--- config.mk ---
export PLATFORM = ihp-sg13g2
export DESIGN_NAME = barret_rr_sched_3221
export DESIGN_NICKNAME = d
export VERILOG_FILES = /design/src/rtl/barret_rr_sched_3221.sv
export SDC_FILE = /design/constraint.sdc
export NUM_CORES = 1
export LEC_CHECK = 0
export ABC_AREA = 1
export BUFFER_PORTS_ARGS = -buffer_cell sg13g2_buf_2
export CAP_MARGIN = 10
export CORE_MARGIN = 25
export CORE_UTILIZATION = 47
export CTS_BUF_LIST = sg13g2_buf_4 sg13g2_buf_8
export DETAILED_ROUTE_END_ITERATION = 8
export PLACE_DENSITY = 0.73
export SLEW_MARGIN = 0
export SYNTH_ARGS = -nofsm -noshare
export SYNTH_HDL_FRONTEND = slang
export SYNTH_SLANG_ARGS = --single-unit
--- constraint.sdc ---
create_clock -name clk -period 4.65 [get_ports clk]
set_clock_uncertainty 0.1 [all_clocks]
set_input_delay 1.1625 -clock clk [delete_from_list [all_inputs] [get_ports clk]]
set_output_delay 1.1625 -clock clk [all_outputs]
set_load 0.01 [all_outputs]
--- src/rtl/barret_rr_sched_3221.sv ---
// rtl/barret_rr_sched_3221.sv - round-robin shared mod-3221 Barrett reducer, 2-stage pipe (optional BARRET_STATS_EN counters)

module barret_for_3221 (
   input  logic [22:0] x,
   output logic [11:0] r
);
   // floor(2^35 / 3221): quotient estimate is at most one short for 23-bit inputs
   localparam logic [23:0] MU = 24'd10667413;
   localparam logic [11:0] M  = 12'd3221;

   logic [46:0] prod;
   logic [11:0] q;
   logic [23:0] qm;
   logic [23:0] rem;

   // Barrett quotient estimate, then a single conditional subtract to land in [0, 3221)
   always_comb begin
      prod = {24'd0, x} * {23'd0, MU};
      q    = 12'(prod >> 35);
      qm   = {12'd0, q} * {12'd0, M};
      rem  = {1'b0, x} - qm;
      if (rem >= {12'd0, M}) begin
         rem = rem - {12'd0, M};
      end
      r = rem[11:0];
   end
endmodule

module barret_rr_sched_3221 #(
   parameter int NUM_REQ = 4,
   parameter int DATA_W  = 23,
   parameter int RES_W   = 12,
   parameter int TAG_W   = 2
) (
   input  logic                      clk,
   input  logic                      rst_n,
   input  logic [NUM_REQ-1:0]        req_valid,
   input  logic [NUM_REQ*DATA_W-1:0] req_data,
   output logic [NUM_REQ-1:0]        req_ready,
   output logic                      out_valid,
   input  logic                      out_ready,
   output logic [RES_W-1:0]          out_data,
   output logic [TAG_W-1:0]          out_tag,
   output logic                      busy
`ifdef BARRET_STATS_EN
   ,
   output logic [15:0]               done_cnt,
   output logic [15:0]               stall_cnt
`endif
);
   localparam logic [TAG_W:0]   NREQ     = (TAG_W+1)'(NUM_REQ);
   localparam logic [TAG_W-1:0] LAST_IDX = TAG_W'(NUM_REQ - 1);

   logic              s0_v;
   logic              s1_v;
   logic [DATA_W-1:0] s0_data;
   logic [TAG_W-1:0]  s0_tag;
   logic [RES_W-1:0]  s1_data;
   logic [TAG_W-1:0]  s1_tag;
   logic [TAG_W-1:0]  ptr;

   logic              s1_adv;
   logic              s0_adv;
   logic              grant_any;
   logic [TAG_W-1:0]  grant_idx;
   logic [TAG_W:0]    cand;
   logic [DATA_W-1:0] grant_data;
   logic [TAG_W-1:0]  ptr_next;
   logic [RES_W-1:0]  red_out;

   // Handshake advance: a stage moves when it is empty or the stage after it moves
   always_comb begin
      s1_adv = !s1_v || out_ready;
      s0_adv = !s0_v || s1_adv;
   end

   // Round-robin search from ptr upward with wrap; only grants when S0 can take data
   always_comb begin
      grant_any = 1'b0;
      grant_idx = '0;
      cand      = '0;
      if (rst_n && s0_adv) begin
         for (int k = 0; k < NUM_REQ; k++) begin
            cand = {1'b0, ptr} + (TAG_W+1)'(k);
            if (cand >= NREQ) begin
               cand = cand - NREQ;
            end
            if (!grant_any && req_valid[cand[TAG_W-1:0]]) begin
               grant_any = 1'b1;
               grant_idx = cand[TAG_W-1:0];
            end
         end
      end
      req_ready = '0;
      if (grant_any) begin
         req_ready[grant_idx] = 1'b1;
      end
   end

   // Operand mux and next pointer (one past the winner)
   always_comb begin
      grant_data = req_data[grant_idx*DATA_W +: DATA_W];
      ptr_next   = (grant_idx == LAST_IDX) ? '0 : grant_idx + 1'b1;
   end

   barret_for_3221 u_red (
      .x (s0_data),
      .r (red_out)
   );

   // Pipeline registers and arbitration pointer
   always_ff @(posedge clk or negedge rst_n) begin
      if (!rst_n) begin
         s0_v    <= 1'b0;
         s1_v    <= 1'b0;
         s0_data <= '0;
         s0_tag  <= '0;
         s1_data <= '0;
         s1_tag  <= '0;
         ptr     <= '0;
      end else begin
         if (s1_adv) begin
            s1_v <= s0_v;
            if (s0_v) begin
               s1_data <= red_out;
               s1_tag  <= s0_tag;
            end
         end
         if (s0_adv) begin
            s0_v <= grant_any;
            if (grant_any) begin
               s0_data <= grant_data;
               s0_tag  <= grant_idx;
               ptr     <= ptr_next;
            end
         end
      end
   end

   // Outputs come straight from S1
   always_comb begin
      out_valid = s1_v;
      out_data  = s1_data;
      out_tag   = s1_tag;
      busy      = s0_v || s1_v;
   end

`ifdef BARRET_STATS_EN
   // Saturating completion and stall counters
   always_ff @(posedge clk or negedge rst_n) begin
      if (!rst_n) begin
         done_cnt  <= '0;
         stall_cnt <= '0;
      end else begin
         if (s1_v && out_ready && done_cnt != 16'hFFFF) begin
            done_cnt <= done_cnt + 16'd1;
         end
         if (s1_v && !out_ready && stall_cnt != 16'hFFFF) begin
            stall_cnt <= stall_cnt + 16'd1;
         end
      end
   end
`endif

endmodule

# [Yosys cells after proc, flatten, opt, wreduce, memory -nomap -nowiden]
# Index checks and enable logic that the tools add are counted.
# W data, S select, Z words.
[word_totals] reg_bits=43 out_inout_bits=20 wordCells=82
[classes] addsub=10 n_mul=3 n_lt_le_gt_ge=11 n_eq_ne=1 n_shift=1 n_mux=34 n_reduce_logical=15
[ops] cell="$shiftx A92 B8 Y23" count=1
[ops] cell="$mul A23 B24 Y47 const B" count=1
[ops] cell="$mux W2" count=14
[ops] cell="$ge A24 B12 Y1 const B" count=1
[ops] cell="$mul A12 B12 Y24 const B" count=1
[ops] cell="$sub A23 B24 Y24" count=1
[ops] cell="$lt A2 B3 Y1 const B" count=5
[ops] cell="$mux W1" count=13
[ops] cell="$mux W12" count=1
[ops] cell="$sub A12 B12 Y12 const B" count=1
[ops] cell="$ge A3 B3 Y1 const B" count=3
[ops] cell="$bmux W1 S2" count=4
[ops] cell="$sub A2 B1 Y2 const B" count=4
[ops] cell="$mul A2 B5 Y7 const B" count=1
[ops] cell="$add A2 B2 Y3 const B" count=2
[ops] cell="$logic_and A1 B1 Y1" count=5
[ops] cell="$logic_not A1 Y1" count=5
[ops] cell="$mux W4" count=1
[ops] cell="$reduce_and A2 Y1" count=2
[ops] cell="$add A2 B1 Y3 const B" count=1
[ops] cell="$ge A2 B3 Y1 const B" count=1
[ops] cell="$logic_or A1 B1 Y1" count=3
[ops] cell="$add A2 B1 Y2 const B" count=1
[ops] cell="$demux W1 S2" count=1
[ops] cell="other kinds (2)" count=2

# [Depth between registers and ports, before layout]
# Gate-level depths: netlist of the first run.
[depth] depth_word=26 mapped_depth=73 ltp_nobuf=69

# [By module]
# From an unflattened synthesis of the first run, not the netlist that was laid out.
[unflattened] hier_cells=2873 hier_area_um2=28280.9
[modules_own_cells] module="barret_for_3221" n_inst=1 cells_per_inst=2508 area_per_inst_um2=23387.5
[modules_own_cells] module="barret_rr_sched_3221" n_inst=1 cells_per_inst=365 area_per_inst_um2=4893.4

# [Worst setup path before layout of the first run]
# No wires, ideal clock.
[synth_path] path_type="reg2reg" start="reg s0_data[17]" end="reg s1_data[9] (netlist: out_data[9])" arrival_ns=4.602 t_required_ns=4.427 slack_ns=-0.175 path_stages_with_launch=61 period_less_slack_ns=4.825 path_cell_list="dfrbpq_1 -> buf_8 -> nand2_1 -> buf_4 -> nand2_2 -> buf_8 -> xnor2_1 -> nand2b_2 -> inv_1 -> a21oi_2 -> o21ai_1 -> xnor2_1 -> xnor2_1 -> nand2_2 -> a21oi_2 -> inv_2 -> nand2_1 -> nand3_1 -> [... 25 more ...] -> nand3_1 -> nand2_2 -> or2_2 -> nand2_2 -> nand2_1 -> nand2_2 -> nand3_1 -> nand2_2 -> nand3_1 -> nand2_2 -> nand3_1 -> o21ai_1 -> nand2_2 -> nand2_2 -> nand2_2 -> buf_8 -> a21oi_1 -> a21oi_2"
[synth_between] elab_chain_len=5 elab_cells_between_ends=6 cone_classes="add/sub (2); mul (2); order compare (1); mux (1)"
[synth_rtl] item="start: declaration" line_no="56" rtl="logic [DATA_W-1:0] s0_data;"
[synth_rtl] item="start signal: assignment" line_no="132" rtl="s0_data <= grant_data;"
[synth_rtl] item="$mul A23 B24 Y47" line_no="18" rtl="prod = {24'd0, x} * {23'd0, MU};"
[synth_rtl] item="$mul A12 B12 Y24" line_no="20" rtl="qm = {12'd0, q} * {12'd0, M};"
[synth_rtl] item="$sub A23 B24 Y24 (*)" line_no="21" rtl="rem = {1'b0, x} - qm;"
[synth_rtl] item="$ge A24 B12 Y1 / $sub A12 B12 Y12 (equally long branches)" line_no="22, 23"
[synth_rtl] item="$mux W12 (*)" line_no="22" rtl="if (rem >= {12'd0, M}) begin"
[synth_rtl] item="end signal: assignment" line_no="125" rtl="s1_data <= red_out;"
[synth_rtl] item="end: declaration" line_no="58" rtl="logic [RES_W-1:0] s1_data;"
# Every way passes the cells marked *; elsewhere a longest branch is shown, timed or not.
# A chain may end at the register's enable or synchronous reset.

# [Worst setup path after layout of the first run]
[layout_path] start="reg s0_data[17]" end="reg s1_data[6] (netlist: out_data[6])"
# The elaborated chain is that of the path after synthesis.

==> results.yml, run 1 <==
grt:
  antenna_found_initial: 0
  grt_pass1_wl_um: 121000
  grt_pass1_vias: 19400
  grt_use_total_pct: 11.7
  grt_max_degree: 9
  grt_overflow: 0
detailed_routing:
  via_per_inst: 5.73
  drc: 0
  drtIter0Drc: 1756
  vias: 22100
  drt-total-wl_um: 81400
  wl_per_cell_um: 21.1
  final_antenna_net_count: 0
  first_pass_iters: 5
yosys:
  syn_nets: 2826
  synth-xor-area-share_pct: 17.8
  ys.warnings.count: 1
  ys_types: 36
  synth_comb_area_leader: "simple AND/OR/NAND/NOR gates"
  yosysSeqAreaShare_pct: 7.78
  syn_inst: 2727
  synthMuxAreaShare_pct: 0.0670
  synth_compound_area_share_pct: 12.3
  netlist_area_sq_um: 27100
  ys.flop_type: "dfrbpq_1"
  ys_ff_latch: 43
  synth-simple-area-share_pct: 48.3
  syn_area_per_cell_sq_um: 9.93
sta:
  slew_violations: 0
  setup_violations: 11
  hold_viol_final: 0
  fin_crit_sh_pct: 127
  fin_crit_ps: 5920
  timing.final.ws_setup_ps: -1270
  maxSlewHeadroom_pct: 86.6
  drv_fanout: 0
  tightest_slew_ps: 336
  whs_ps: 201
  rsz0062_at_grt: "true"
  max_freq_mhz: 169
worst_setup_path:
  cp_common_cell: "nand2_2"
  critical_path_buf_inv_count: 12
  cp-start-kind: "flip-flop"
  endpoint_kind: "flip-flop"
  crit_family: "simple AND/OR/NAND/NOR gates"
  crit_start: "s0_data[17]$_DFFE_PN0P_"
  arrival_ps: 5880
  critical_path_class: "reg2reg"
  reg2reg_slack_ps: -1270
  path_max_fanout: 6
  required_ps: 4610
  cp_num_cells: 57
  worstRegToRegCells: 57
  r2r_end: "out_data[6]$_DFFE_PN0P_"
  rr_startpoint: "s0_data[17]$_DFFE_PN0P_"
  cp_slowest_cell: "xnor2_1"
  slowest_delay_ps: 220
  crit_end: "out_data[6]$_DFFE_PN0P_"
die:
  fp.coreArea_sq_um: 57000
  die_w_um: 290
  taps: 0
  io_pins: 119
  core.rowCount: 63
  start_util_pct: 47.5
  dieHeight_um: 290
  dieArea_sq_um: 84100
worst_hold_path:
  hold_class: "reg2reg"
  hold_depth: 2
  hp-start: "s0_tag[0]$_DFFE_PN0P_"
cts:
  cts_tree: "done"
  cts_hold_buf: 0
  clockBufferDepth: 2
  cts_root_buf: "buf_8"
  cts_buffers: 9
  htreeDepth: 3
  clk_pin_slew_worst_paths_ps: 30
  cts.sinks: 43
  clock_latency_ps: 170
run_status:
  violations: "setup timing"
  status: "complete, but fails checks"
cells_and_area:
  final_nets: 3947
  area_growth_pct: 32.2
  final_layout_size_suffix_gt1_share_pct: 17.5
  antennaDiodeCount: 0
flow_run:
  cap_violations: 0
placed_design:
  gp_congestion: 0.599
  dp_hpwl_um: 66500
  port_buffers: 118
==> placed cells by master, fill, tap and decap left out, drive strengths merged, types with 13 or more instances in the layout <==
cell type / count
buf: 1224
nand2: 798
inv: 368
nand3: 309
xnor2: 248
nor2: 230
a21oi: 195
nand2b: 99
xor2: 85
nor2b: 55
a22oi: 53
o21ai: 49
dfrbpq: 43
and2: 28
a221oi: 20
nor3: 17
nand3b: 13
==> layer usage <==
metal / wire [um] / global-route usage [%] / up-vias
Metal5: 220 / 0 / -
Metal4: 10100 / 0.710 / 20
Metal3: 32400 / 17.3 / 1463
Metal2: 38700 / 30.4 / 9740
Metal1: - / - / 10900
==> through the flow <==
step | instances | area, sq um | util, % | setup TNS (ps) | worst slack [ps]
floorplan | 2727 | 27100 | - | -609 | -107
finish | 3853 | 35800 | 62.8 | -12160 | -1270
global route | 3853 | 35800 | 62.8 | -16030 | -1620
global placement | 3666 | 33600 | 58.9 | -5920 | -651
CTS | 3775 | 34900 | 61.1 | -6560 | -720
detailed placement | 3666 | 33600 | 58.9 | -8670 | -916
==> flip-flops by register name (all words and copies together), names as in the netlist <==
name,flops
ptr,2
out_data,12
s0_tag,2
s0_v,1
out_tag,2
out_valid,1
s0_data,23
==> cell families (layout without fill, tap and decap cells) <==
logic type / Yosys count / count (layout)
mux: 1 / 1
xor+xnor: 333 / 333
compound gates: 323 / 323
buf+inv: 466 / 1592
simple gates: 1561 / 1561
flops: 43 / 43
==> synthesized netlist by cell type (12+ instances only) <==
library cell	number	area, sq um
buf_4	18	261
dfrbpq_1	43	2110
nand2_1	652	4730
inv_2	29	210
inv_1	322	1750
o21ai_1	49	445
a221oi_1	20	290
nand3_1	309	2800
nor2_1	206	1500
xnor2_1	248	3600
a21oi_1	165	1500
nand3b_1	13	165
xor2_1	85	1230
nand2b_1	90	816
and2_1	28	254
nor2b_1	48	435
nor2_2	24	261
nor3_1	12	109
a22oi_1	53	575
buf_8	23	543
buf_1	37	269
a21oi_2	30	435
nand2_2	146	1590
buf_2	18	163
==> layout make-up <==
cell class | count | area [sq um]
multi-input cells | 2218 | 21800
repair buffers | 1215 | 9550
fillers | 3098 | 21200
inverters | 361 | 2090
flip-flops and latches | 43 | 2120
clock buffers | 9 | 212
clock inverters | 7 | 38.1
==> how the worst min path moves through the flow <==
stage / endpoint
after CTS: out_data[0]$_DFFE_PN0P_
final: out_tag[0]$_DFFE_PN0P_
after floorplan: out_tag[0]$_DFFE_PN0P_
after global routing: s0_tag[0]$_DFFE_PN0P_
after global placement: out_data[10]$_DFFE_PN0P_
after detailed placement: out_data[0]$_DFFE_PN0P_
==> timing repair <==
item / 4_1_cts / 5_1_grt
cloned: 0 / 0
setup buffers: 94 / 83
setup endpoints to repair: 11 / 12
pin swaps: 124 / 168
resized for setup: 68 / 100
==> worst register-to-register path, delay by kind of cell, from the launching register on <==
family / cells / stage delay, ps
DFF: 1 / 210
and+or+nand+nor: 35 / 3270
AOI/OAI and AO/OA: 5 / 330
buffers and inverters: 12 / 1020
xor gates and xnor gates: 5 / 890
Power of run 1 is not shown: default switching activity piles up to over one toggle a cycle in this logic, so the estimate is an artifact.
==> run 2, diff against run 1 <==
--- a/config.mk
+++ b/config.mk
@@ -14,3 +14,4 @@
 export DETAILED_ROUTE_END_ITERATION = 8
-export PLACE_DENSITY = 0.73
+export MAX_ROUTING_LAYER = Metal4
+export PLACE_DENSITY = 0.7
 export SLEW_MARGIN = 0
==> constraint.sdc (replaced) <==
create_clock -name clk -period 6.94 [get_ports clk]
set_clock_uncertainty 0.1 [all_clocks]
set_input_delay 1.735 -clock clk [delete_from_list [all_inputs] [get_ports clk]]
set_output_delay 1.735 -clock clk [all_outputs]
set_load 0.005 [all_outputs]
==> run 2 against run 1 <==
  * The run now ends clean
  * First-iteration DRC count shrank 32%
  * Hold slack got worse by 4.5 ps
  * Final cell count down 27%
  * Global-route usage is 1.8 points higher
  * Register-to-register slack better by 1900 ps
  * Non-clock buffer count fell by 1042
  * Design area shrank 24%
  * Die area unchanged
  * Wire length is 20% lower
  * Worst setup slack improved by 1900 ps
  * Critical path depth decreased by 3
==> results.yml, run 2 (same netlist as run 1, synthesis figures left out) <==
cells_and_area:
  seq_area_sq_um: 2110
  final_common_cell: "nand2_1"
  fillers: 3734
  largest_reg_flops: 23
  mostFrequentLayoutCells: "652 x nand2_1, 327 x inv_1, 309 x nand3_1, 248 x xnor2_1, 206 x nor2_1"
  area_growth_pct: 0.241
  multi_input_area_sq_um: 21300
  final_layout_size_suffix_gt1_share_pct: 13.8
  utilization_pct: 47.6
  antennaDiodeCount: 0
  final_nets: 2905
  regMostFlops: "s0_data"
cts:
  ctsResizeCount: 0
  cts_buffers: 9
  clockBufferDepth: 2
  htreeDepth: 3
  cts_tree: "done"
  cts.sinks: 43
  clk_pin_slew_worst_paths_ps: 30
  clock_latency_ps: 170
  cts_root_buf: "buf_8"
  cts_setup_buffers: 0
  cts_hold_buf: 0
placed_design:
  dp_hpwl_um: 57800
  port_buffers: 118
  gp_congestion: 0.765
sta:
  maxSlewHeadroom_pct: 83.3
  drv_fanout: 0
  slew_violations: 0
  hold_viol_final: 0
  max_freq_mhz: 157
  rsz0062_at_grt: "false"
  fin_crit_sh_pct: 91.5
  tightest_slew_ps: 419
  fin_crit_ps: 6350
  whs_ps: 196
  setup_violations: 0
  setup_tns_ps: 0
worst_setup_path:
  path_max_fanout: 8
  reg2reg_slack_ps: 590
  critical_path_class: "reg2reg"
  cp_slowest_cell: "xnor2_1"
  arrival_ps: 6310
  worstRegToRegCells: 54
  rr_startpoint: "s0_data[15]$_DFFE_PN0P_"
  cp_common_cell: "nand2_2"
  r2r_end: "out_data[9]$_DFFE_PN0P_"
  required_ps: 6890
  endpoint_kind: "flip-flop"
  slowest_delay_ps: 370
  cp-start-kind: "flip-flop"
detailed_routing:
  via_per_inst: 6.07
  wl_per_cell_um: 23.2
  drt-total-wl_um: 65200
  vias: 17000
  drc: 0
  final_antenna_net_count: 0
  drtIter0Drc: 1198
  first_pass_iters: 5
flow_run:
  cap_violations: 0
grt:
  grt_pass1_vias: 16100
  grt_pass1_wl_um: 100000
  grt_use_total_pct: 13.6
  antenna_found_initial: 0
  grt_max_degree: 9
  grt_overflow: 0
worst_hold_path:
  hold_class: "reg2reg"
  hp-start: "out_data[11]$_DFFE_PN0P_"
  holdPathEnd: "out_data[11]$_DFFE_PN0P_"
  hold_depth: 2
die:
  io_pins: 119
  start_util_pct: 47.5
  core.rowCount: 63
  fp.coreArea_sq_um: 57000
  taps: 0
  dieArea_sq_um: 84100
  die_w_um: 290
  dieHeight_um: 290
run_status:
  status: "complete, no violations"
==> run 2: per-stage QoR <==
step	cell area, sq um	setup WS (ps)	std cells
global route	27200	31.8	2809
finish	27200	587	2809
global placement	26900	888	2795
detailed placement	26900	726	2795
floorplan	27100	2110	2727
CTS	27200	701	2809
==> run 2: worst max-delay path, delay by kind of cell, from the launching register on <==
kind | cells | cell delay (ps)
DFF | 1 | 340
and+or+nand+nor | 38 | 3140
AOI/OAI and AO/OA | 6 | 950
xor gates and xnor gates | 6 | 1340
buffers and inverters | 4 | 350
==> run 2: routing by layer <==
metal	routed length, um	track usage (%)	vias to the layer above
Metal5	0	-	-
Metal4	4730	0.292	0
Metal3	29300	15.8	681
Metal2	31200	24.0	7634
Metal1	-	-	8734
==> run 2: how the worst max path moves through the flow <==
stage	startpoint	to	slack (ps)	cells after the start
6_report	s0_data[15]$_DFFE_PN0P_	out_data[9]$_DFFE_PN0P_	590	54
3_5_place_dp	s0_data[15]$_DFFE_PN0P_	out_data[9]$_DFFE_PN0P_	730	54
3_3_place_gp	s0_data[15]$_DFFE_PN0P_	out_data[9]$_DFFE_PN0P_	890	52
4_1_cts	s0_data[15]$_DFFE_PN0P_	out_data[9]$_DFFE_PN0P_	700	52
2_1_floorplan	s0_data[17]$_DFFE_PN0P_	out_data[9]$_DFFE_PN0P_	2110	60
5_1_grt	s0_data[17]$_DFFE_PN0P_	out_data[9]$_DFFE_PN0P_	30	56
==> run 2: area by class of cell <==
cell class                 count  area share (%)
multi-input combinational   2218            78.3
sequential                    43            7.76
inverter                     361            7.63
timing repair buffer         173            5.41
clock buffer                   9           0.782
clock inverter                 5           0.100
Power of run 2 is left out for the same reason.
